### src/rtl/adder_unit.sv
// WIDTH-bit adder: zero-latency combinational sum plus a one-cycle registered
// result path carrying sum, carry, signed-overflow and zero flags.
module adder_unit #(
    parameter int WIDTH = 8
) (
    input  logic             clk,
    input  logic             rst,
    input  logic [WIDTH-1:0] a,
    input  logic [WIDTH-1:0] b,
    output logic [WIDTH-1:0] y,
    input  logic             in_valid,
    output logic [WIDTH-1:0] y_q,
    output logic             cout_q,
    output logic             ovf_q,
    output logic             zero_q,
    output logic             valid_q
);

    logic [WIDTH:0]   s;
    logic [WIDTH-1:0] sum;
    logic             cout;
    logic             ovf;
    logic             zero;

    always_comb begin
        s    = {1'b0, a} + {1'b0, b};
        sum  = s[WIDTH-1:0];
        cout = s[WIDTH];
        // Overflow only when both operands share a sign that the result lacks.
        ovf  = (a[WIDTH-1] == b[WIDTH-1]) && (sum[WIDTH-1] != a[WIDTH-1]);
        zero = (sum == '0);
    end

    assign y = sum;

    always_ff @(posedge clk or posedge rst) begin
        if (rst) begin
            y_q     <= '0;
            cout_q  <= 1'b0;
            ovf_q   <= 1'b0;
            zero_q  <= 1'b0;
            valid_q <= 1'b0;
        end else begin
            valid_q <= in_valid;
            if (in_valid) begin
                y_q    <= sum;
                cout_q <= cout;
                ovf_q  <= ovf;
                zero_q <= zero;
            end
        end
    end

endmodule

### config.mk
export PLATFORM = ihp-sg13g2
export DESIGN_NAME = adder_unit
export DESIGN_NICKNAME = d
export VERILOG_FILES = /design/src/rtl/adder_unit.sv
export SDC_FILE = /design/constraint.sdc
export NUM_CORES = 1
export LEC_CHECK = 0
export ABC_AREA = 1
export BUFFER_PORTS_ARGS = -buffer_cell sg13g2_buf_2
export CAP_MARGIN = 10
export CORE_AREA = 20 20 83 86
export DETAILED_ROUTE_END_ITERATION = 8
export DIE_AREA = 0 0 103 106
export PLACE_DENSITY_LB_ADDON = 0.08
export SYNTH_ARGS = -nofsm -noshare
export SYNTH_HDL_FRONTEND = slang
export SYNTH_SLANG_ARGS = --single-unit
### constraint.sdc
create_clock -name clk -period 2.96 [get_ports clk]
set_clock_uncertainty 0.2 [all_clocks]
set_input_delay 0 -clock clk [delete_from_list [all_inputs] [get_ports clk]]
set_output_delay 0 -clock clk [all_outputs]
set_load 0.02 [all_outputs]
After elaboration in Yosys (flattened, before gate mapping) --
Cells that the tools add are included.
Word-level totals: bits in latches 0, memories kept 0, bits of input ports 19, bits in writable memories 0, ROM bits 0, logic and storage cells 10, output and inout port bits 20, register bits after elaboration 12
Cells by class: muxes and demuxes 0, multiply operators 0, shift-type cells 0, eq/ne operators 2, bitwise gates (word level) 0, reductions and logical operators 2, divide/modulo/power cells 0, add/subtract/negate cells 1, order comparisons 0
Operators with widths (number):
- adder 8 x 8 -> 9 bit | 1
- zero test 8 bit | 1
- equality test 1 bit | 1
- logical AND 1 bit | 1
- inequality test 1 bit | 1

Logic depth before layout (Yosys ltp) --
Gate-level depths: netlist of the first run.
depth in word-level cells 3, depth in mapped cells 16, mapped depth without buffers 16

Least setup slack after synthesis of the first run --
OpenSTA, ideal clock, no wires.
kind input to register, start point input port b[0], end point register zero_q, path buffers 0, cell stages on the path 16, slack 1823 ps, setup time 117 ps, required time 2643 ps, arrival time 820 ps, cells stage by stage nand2_2 > o21ai_1 > nand2_1 > nand2_2 > nand2_2 > nand2_2 > nand2_2 > nand2_2 > nand2_2 > nand2_2 > nand2_2 > nand2_1 > nand2_2 > nand2_2 > nand2_2 > nand2_2
Between the ends: cells in the longest elaborated chain, start to end 2
Ends and longest elaborated chain:
- from (decl) | RTL line 9 | input logic [WIDTH-1:0] b,
- adder 8 x 8 -> 9 bit | RTL line 26 | s = {1'b0, a} + {1'b0, b};
- zero test 8 bit | RTL line 31 | zero = (sum == '0);
- to (signal assigned) | RTL line 49 | zero_q <= zero;
- to (decl) | RTL line 15 | output logic zero_q,
Every way passes these cells. A chain may end at the register's enable or synchronous reset.

Worst setup path after layout of the first run --
start point input port b[2], end point register ovf_q
Between the ends: cells in the longest elaborated chain, start to end 3
Ends and longest elaborated chain:
- adder 8 x 8 -> 9 bit | RTL line 26
- inequality test 1 bit | RTL line 30 | ovf = (a[WIDTH-1] == b[WIDTH-1]) && (sum[WIDTH-1] != a[WIDTH-1]);
- logical AND 1 bit | RTL line 30
- to (signal assigned) | RTL line 48 | ovf_q <= ovf;
- to (decl) | RTL line 14 | output logic ovf_q,
Every way passes these cells.

==> impl_metrics.py, run 1 <==
metrics = {
    "drt": {
        "wirelength_mm": 2.84,
        "top_layer_used": "Metal3",
        "routed-wl-metal3_mm": 1.23,
        "vias": 674,
        "wl_metal2_mm": 1.61,
        "routed-wl-metal4_um": 0,
        "drt-initial-drc-count": 17,
        "vias_per_cell": 4.68,
        "drt_drc_violations_left": 0,
        "ant_nets": 0,
        "first_pass_iters": 3,
        "wire_per_inst_um": 19.7,
    },
    "die": {
        "io_pins": 39,
        "initial_core_util_pct": 36.7,
        "dieArea_um2": 10900,
        "die_x_um": 103,
        "core_area_um2": 3770,
        "tapCellCount": 0,
        "rows": 16,
        "die_h_um": 106,
    },
    "critical_path": {
        "crit_fanout": 3,
        "reg2reg_to": "y_q[1]",
        "required_ps": 2810,
        "end_kind": "flop",
        "rr_startpoint": "y_q[1]",
        "r2r_cells": 2,
        "worst_ep_arrival_time_ps": 1860,
        "critPathKind": "in2reg",
        "worst_setup_path_start_kind": "input port",
        "timing.reg2reg.setup_slack_ps": 2350,
    },
    "clocking": {
        "clk_pin_slew_ps": 60,
        "clk_path_buf_depth": 2,
        "cts_resized": 0,
        "numCtsBuffers": 3,
        "cts_setup_buffers": 0,
        "clk_latency_ps": 160,
        "holdBufCountCts": 13,
        "htreeDepth": 1,
        "cts_tree": "built",
        "clkSinkCount": 12,
        "cts_root_buf": "buf_2",
    },
    "timing": {
        "final-setup-viol-count": 0,
        "fin_crit_sh_pct": 67.7,
        "relSlewSlack_pct": 91.5,
        "period_needed_ps": 2000,
        "worst_slew_pin_slew_ps": 213,
        "final_max_slew_viol_count": 0,
        "rsz0062_at_grt": "no",
        "setup_tns_ps": 0,
        "drv_fanout": 0,
        "finalHoldViolCount": 0,
        "max_freq_mhz": 499,
    },
    "power_and_ir_drop": {
        "seq_power_share_pct": 57.6,
        "p_comb_share_pct": 31.0,
        "cellPowerDensity_nw_per_um2": 229,
        "p_clk_share_pct": 11.4,
        "ir_drop_v": 0.00212,
        "swShare_pct": 24.8,
        "power_uw": 439,
        "internal-power_uw": 330,
        "leakagePower_uw": 0.125,
        "p_switching_uw": 109,
    },
    "synthesis": {
        "synth_seq_cells": 12,
        "ys_seq_area_share_pct": 42.5,
        "syn-mean-instance-area_um2": 14.3,
        "synthDistinctLibCells": 16,
        "yosysWarnings": 1,
        "ys_top_cells_by_area": "dfrbpq_1 (42%), nand2_2 (10%), nand2_1 (9.4%)",
        "netlist_area_um2": 1380,
        "synthCells": 97,
        "synth-main-ff-cell": "dfrbpq_1",
        "synth_common_cells": "nand2_1 (18), nand2_2 (13), dfrbpq_1 (12)",
        "synth_most_common_cell": "nand2_1",
        "synth.largest_area_cell": "dfrbpq_1",
        "syn-num-nets": 116,
        "synth.top_cell.area_share_pct": 42.5,
    },
    "placement": {
        "dp.cells": 128,
        "io_buffer_count": 38,
        "gp_congestion": 0.510,
        "place_area_um2": 1680,
        "dp_hpwl_mm": 2.42,
    },
    "worst_hold_path": {
        "hold_path.class": "in2reg",
        "worstHoldStart": "a[6]",
        "whs_path_depth": 5,
        "hold_end": "cout_q",
    },
    "cells_and_area": {
        "drive_gt1_share_pct": 38.2,
        "fin_cells": 144,
        "antennaDiodeCount": 0,
        "final_area_um2": 1920,
        "area_delta_synth_final_pct": 38.5,
        "final_util_pct": 50.8,
        "nNetsFinal": 165,
    },
    "flow_run": {
        "max-cap-violations": 0,
    },
    "grt": {
        "grt_pass1_vias": 741,
        "grt_max_degree": 9,
        "antenna_found_initial": 0,
        "grt_overflow_total": 0,
        "grt_pass1_wl_mm": 4.42,
        "grtUsageTotal_pct": 3.80,
    },
    "status": {
        "status": "finished clean",
    },
}
## per-stage QoR
step	worst slack (ps)	hold slack [ps]
after floorplan	1820	-168
after global placement	1670	-45.2
after detailed placement	1640	-42.2
after CTS	966	10.0
after global routing	854	42.0
final	957	7.36
## final cells by class
| class | instances | area, um2 |
|---|---|---|
| Clock buffer | 3 | 27.2 |
| Fill cell | 244 | 1860 |
| Inverter | 9 | 49.0 |
| Multi-Input combinational cell | 67 | 682 |
| Sequential cell | 12 | 588 |
| Timing Repair Buffer | 53 | 572 |
## logic make-up after synthesis
logic type / count (synthesis) / share of synthesized area, %
mux: 3 / 3.93
xor+xnor: 12 / 12.6
flops: 12 / 42.5
buf+inv: 18 / 8.26
simple gates: 47 / 29.5
compound gates: 5 / 3.28
## sequential cells by signal, indices dropped and copies added, names as in the netlist
name / count
y_q: 8
cout_q: 1
ovf_q: 1
valid_q: 1
zero_q: 1
## worst max-delay path, cell delays in order
cell           delay, ps
dlygate4sd3_1        360
buf_2                 80
nand2_1               40
dlygate4sd3_1        370
nand2_2               70
nand2_2               40
nand2_2               60
nand2_2               40
nand2_2               60
nand2_2               40
nand2_2               60
nand2_2               40
nand2_1               80
nand2_1               50
nand3_1               60
dlygate4sd3_1        380
nand2_1               30
## power groups by stage
stage | Combinational, uW | Clock (uW) | Sequential [uW]
2_1_floorplan | 65.8 | 0 | 270
3_3_place_gp | 125 | 0 | 256
3_5_place_dp | 127 | 0 | 257
4_1_cts | 140 | 52.0 | 253
5_1_grt | 150 | 56.2 | 255
6_report | 136 | 50.1 | 253
## routing by layer
layer,GRT usage [%],vias to the layer above
Metal4,0,0
Metal5,0,-
Metal1,-,396
Metal3,5.63,0
Metal2,10.3,278
## worst max path at each step
stage,start,endpoint,slack (ps),depth (start not counted)
after floorplan,b[0],zero_q,1820,16
after global placement,b[0],zero_q,1670,17
after detailed placement,b[0],zero_q,1640,15
after CTS,b[2],ovf_q,970,17
after global routing,b[2],ovf_q,850,17
final,b[2],ovf_q,960,17
## placed cells by master (no fill, tap or decap)
cell / instances
dlygate4sd3_1: 13
xor2_1: 9
nor2b_1: 1
nand2b_1: 1
nor2_2: 1
a21oi_1: 4
dfrbpq_1: 12
o21ai_1: 1
buf_2: 41
mux2_1: 3
inv_1: 9
nand3_1: 6
buf_1: 2
nand2_2: 13
nor2_1: 6
xnor2_1: 3
nor3_1: 1
nand2_1: 18
Power figures use the tool's default switching activity.
==> run 2: changes to the inputs <==
- clock period: 2.96 -> 2 ns (I/O delays scaled with it)
==> impl_metrics.py, run 2 (same netlist as run 1, synthesis figures left out) <==
metrics = {
    "critical_path": {
        "path_common_cell": "dlygate4sd3_1",
        "crit_chain": "dlygate4sd3_1 > buf_2 > nor2_1 > dlygate4sd3_1 > inv_1 > nand2_1 > dlygate4sd3_1 > nand3_1 > dlygate4sd3_1 > nand2_1",
        "slowest_delay_ps": 380,
        "worst_ep_arrival_time_ps": 1770,
        "rr_startpoint": "y_q[2]",
        "required_ps": 1860,
        "critPathBufInv": 6,
        "critPathKind": "in2reg",
        "worst_setup_path_start_kind": "input port",
        "cp-startpoint": "a[7]",
        "crit_fanout": 3,
        "path_delay_family": "buffers and inverters",
        "end_kind": "flop",
        "cpMaxStageDelayCell": "dlygate4sd3_1",
    },
    "clocking": {
        "holdBufCountCts": 11,
        "cts_setup_buffers": 0,
        "clk_pin_slew_ps": 60,
        "htreeDepth": 1,
        "numCtsBuffers": 3,
        "clk_latency_ps": 160,
        "cts_root_buf": "buf_2",
        "clk_path_buf_depth": 2,
        "clkSinkCount": 12,
        "cts_tree": "built",
        "cts_resized": 0,
    },
    "timing": {
        "final_max_slew_viol_count": 0,
        "whs_ps": 5.92,
        "finalHoldViolCount": 0,
        "rsz0062_at_grt": "no",
        "period_needed_ps": 1920,
        "final-setup-viol-count": 0,
        "worst_slew_pin_slew_ps": 214,
        "max_freq_mhz": 522,
        "relSlewSlack_pct": 91.5,
        "drv_fanout": 0,
        "setup_tns_ps": 0,
        "fin_crit_sh_pct": 95.8,
    },
    "power_and_ir_drop": {
        "seq_power_share_pct": 57.5,
        "swShare_pct": 24.9,
        "leakagePower_uw": 0.129,
        "internal-power_uw": 489,
        "ir_drop_v": 0.00265,
        "p_clk_share_pct": 11.6,
        "cellPowerDensity_nw_per_um2": 345,
        "p_comb_share_pct": 30.9,
        "p_switching_uw": 162,
    },
    "worst_hold_path": {
        "hold_path.class": "in2reg",
        "worstHoldStart": "a[6]",
    },
    "die": {
        "initial_core_util_pct": 36.7,
        "io_pins": 39,
        "die_x_um": 103,
        "core_area_um2": 3770,
        "rows": 16,
        "die_h_um": 106,
        "tapCellCount": 0,
        "dieArea_um2": 10900,
    },
    "drt": {
        "drt_drc_violations_left": 0,
        "vias_per_cell": 4.46,
        "drt-initial-drc-count": 19,
        "wire_per_inst_um": 19.4,
        "routed-wl-metal3_mm": 1.18,
        "first_pass_iters": 3,
        "ant_nets": 0,
        "routed-wl-metal4_um": 43,
        "wl_metal2_mm": 1.53,
        "vias": 633,
        "wirelength_mm": 2.75,
    },
    "cells_and_area": {
        "drive_gt1_share_pct": 38.7,
        "layout_commonest_cell": "buf_2",
        "largest_register": "y_q",
        "area_delta_synth_final_pct": 36.2,
        "largest_reg_flops": 8,
        "nNetsFinal": 163,
        "antennaDiodeCount": 0,
        "layout_common_cells": "buf_2 (41), nand2_1 (18), nand2_2 (13)",
    },
    "grt": {
        "antenna_found_initial": 0,
        "grt_max_degree": 9,
        "grt_overflow_total": 0,
        "grt_pass1_vias": 694,
        "grtUsageTotal_pct": 3.66,
        "grt_pass1_wl_mm": 4.24,
    },
    "status": {
        "status": "finished clean",
    },
    "flow_run": {
        "max-cap-violations": 0,
    },
    "placement": {
        "dp_hpwl_mm": 2.36,
        "gp_congestion": 0.511,
        "io_buffer_count": 38,
    },
}
run 2: final timing paths:
check                                to  slack [ps]  cells after the start
worst max register to register   y_q[2]        1380                      2
worst max-delay path              ovf_q          80                     10
min in group asynchronous       valid_q         300                      3
worst min-delay path             cout_q           6                      5
worst min register to register   y_q[7]         100                      2
max in group asynchronous        y_q[3]        1020                      4
run 2: layout make-up:
type                    instances  area, um2
fillers                       234       1890
multi-input cells              67        682
flip-flops and latches         12        588
repair buffers                 51        539
inverters                       9       49.0
clock buffers                   3       27.2
run 2: worst min-delay path, stage by stage:
cell     delay [ps]
buf_2            60
nand2_1          60
nand3_1         110
nand3_1          70
nand2_1          40
run 2: power groups by stage:
stage / Clock, uW / Combinational [uW] / Sequential (uW)
6_report: 75.3 / 201 / 374
5_1_grt: 84.7 / 222 / 377
4_1_cts: 78.1 / 207 / 375
3_5_place_dp: 0 / 187 / 380
3_3_place_gp: 0 / 186 / 380
2_1_floorplan: 0 / 97.4 / 399
run 2: layer usage:
layer / up-vias / global-route usage, % / part of all wire, %
Metal4: 0 / 0 / 1.6
Metal1: 393 / - / -
Metal3: 4 / 5.60 / 43
Metal2: 236 / 9.66 / 55
Metal5: - / 0 / 0
run 2: metrics by stage:
step	utilization, %	cells	power (uW)	cell area, um2	setup WS [ps]
floorplan	-	97	497	1380	863
global placement	44.5	128	565	1680	693
detailed placement	44.5	128	566	1680	698
CTS	50.0	142	660	1890	84.3
global route	50.0	142	683	1890	32.0
finish	50.0	142	651	1890	85.0
==> run 3: changes to the inputs <==
- BUFFER_PORTS_ARGS: -buffer_cell sg13g2_buf_2 -> default
- DONT_BUFFER_PORTS: default -> 1
- SLEW_MARGIN: default -> 20
==> impl_metrics.py, run 3 (same netlist as run 1, synthesis figures left out) <==
metrics = {
    "status": {
        "status": "complete, but fails checks",
        "failed_checks": "negative hold slack",
    },
    "timing": {
        "final_max_slew_viol_count": 0,
        "drv_fanout": 0,
        "max_freq_mhz": 543,
        "rsz0062_at_grt": "no",
        "period_needed_ps": 1840,
        "setup_tns_ps": 0,
        "fin_crit_sh_pct": 92.1,
        "whs_ps": -6.90,
        "final-setup-viol-count": 0,
        "worst_slew_pin_slew_ps": 284,
        "relSlewSlack_pct": 88.7,
        "finalHoldViolCount": 1,
    },
    "critical_path": {
        "end_kind": "flop",
        "rr_startpoint": "y_q[0]",
        "timing.reg2reg.setup_slack_ps": 1300,
        "worst_ep_arrival_time_ps": 1700,
        "required_ps": 1860,
        "worst_setup_path_start_kind": "input port",
        "cp-startpoint": "b[2]",
        "critical_path.endpoint": "zero_q",
        "critPathKind": "in2reg",
        "reg2reg_to": "y_q[0]",
        "crit_fanout": 3,
        "r2r_cells": 2,
    },
    "grt": {
        "grt_pass1_wl_mm": 3.96,
        "grt_pass1_vias": 615,
        "grtUsageTotal_pct": 3.49,
        "grt_max_degree": 15,
        "antenna_found_initial": 0,
        "grt_overflow_total": 0,
    },
    "cells_and_area": {
        "layout_common_cells": "nand2_1 (18), dlygate4sd3_1 (18), nand2_2 (13)",
        "fillers": 233,
        "drive_gt1_share_pct": 15.2,
        "nNetsFinal": 133,
        "antennaDiodeCount": 0,
        "largest_reg_flops": 8,
        "largest_register": "y_q",
        "area_delta_synth_final_pct": 20.1,
    },
    "clocking": {
        "cts_tree": "built",
        "clkSinkCount": 12,
        "htreeDepth": 1,
        "numCtsBuffers": 3,
        "clk_path_buf_depth": 2,
        "cts_resized": 0,
        "clk_latency_ps": 160,
        "cts_root_buf": "buf_2",
        "clk_pin_slew_ps": 60,
    },
    "drt": {
        "wirelength_mm": 2.59,
        "wire_per_inst_um": 23.1,
        "vias_per_cell": 4.97,
        "first_pass_iters": 3,
        "drt-initial-drc-count": 23,
        "drt_drc_violations_left": 0,
        "ant_nets": 0,
        "vias": 557,
    },
    "die": {
        "initial_core_util_pct": 36.7,
        "dieArea_um2": 10900,
        "rows": 16,
        "die_x_um": 103,
        "die_h_um": 106,
        "tapCellCount": 0,
        "io_pins": 39,
        "core_area_um2": 3770,
    },
    "worst_hold_path": {
        "hold_path.class": "in2out",
    },
    "power_and_ir_drop": {
        "p_clk_share_pct": 12.2,
        "power_uw": 607,
        "p_comb_share_pct": 21.7,
        "seq_power_share_pct": 66.0,
        "swShare_pct": 24.5,
        "cellPowerDensity_nw_per_um2": 365,
        "internal-power_uw": 458,
        "p_switching_uw": 149,
        "ir_drop_v": 0.00321,
        "leakagePower_uw": 0.142,
    },
    "placement": {
        "io_buffer_count": 0,
        "gp_congestion": 0.513,
        "dp_hpwl_mm": 2.17,
    },
    "flow_run": {
        "max-cap-violations": 0,
    },
}
-- run 3: cell types whose count changed in the layout (fill, tap and decap cells not counted), sizes merged --
cell	delta
dlygate4sd3	+7
buf	-37
-- run 3: power by group through the flow --
stage               sequential [uW]  combinational, uW  clock (uW)
floorplan                       399               97.4           0
global placement                410                100           0
detailed placement              410                101           0
CTS                             404                135        77.3
global route                    406                148        83.2
finish                          401                132        74.3
-- run 3: worst min path at each step --
stage               slack [ps]     start  cells after the start       to
floorplan                 -170  in_valid                      0  valid_q
global placement          -160  in_valid                      0  valid_q
detailed placement        -160  in_valid                      0  valid_q
CTS                          2      b[0]                      2     y[1]
global route                 7      b[0]                      2     y[1]
finish                      -7      b[0]                      2     y[1]
-- run 3: worst max-delay path, cell delays in order --
cell	delay, ps
dlygate4sd3_1	380
xor2_1	100
dlygate4sd3_1	400
nand2_1	60
nand2_2	60
nand2_2	40
nand2_2	60
nand2_2	40
nand2_2	60
nand2_2	40
nand2_2	60
xor2_1	240
nor2_1	90
nand2_2	50
nand2_2	40
-- run 3: stage by stage --
stage                     setup slack [ps]  utilization, %  hold slack (ps)  area (um2)  std cells
after detailed placement               614            35.1             -161        1330         89
final                                  157            44.0            -6.90        1660        112
after global routing                  8.62            44.0             6.97        1660        112
after global placement                 616            35.1             -162        1330         89
after floorplan                        863               -             -168        1380         97
after CTS                              122            43.7             1.54        1650        110
-- run 3: repair_timing --
item | CTS | global route
hold buffers | 18 | 0
hold endpoints to repair | 18 | 0
setup buffers | 0 | 0
-- run 3: per-layer routing --
| metal | vias to the layer above | GRT usage [%] | routed length (um) |
|---|---|---|---|
| Metal1 | 336 | - | - |
| Metal2 | 219 | 8.92 | 1420 |
| Metal3 | 2 | 5.53 | 1170 |
| Metal4 | 0 | 0 | 2 |
| Metal5 | - | 0 | 0 |
-- run 3: cell type report --
type | instances | area [um2] | area share (%)
multi-input cells | 67 | 682 | 41.0
flip-flops and latches | 12 | 588 | 35.4
repair buffers | 21 | 316 | 19.0
inverters | 9 | 49.0 | 2.95
clock buffers | 3 | 27.2 | 1.64
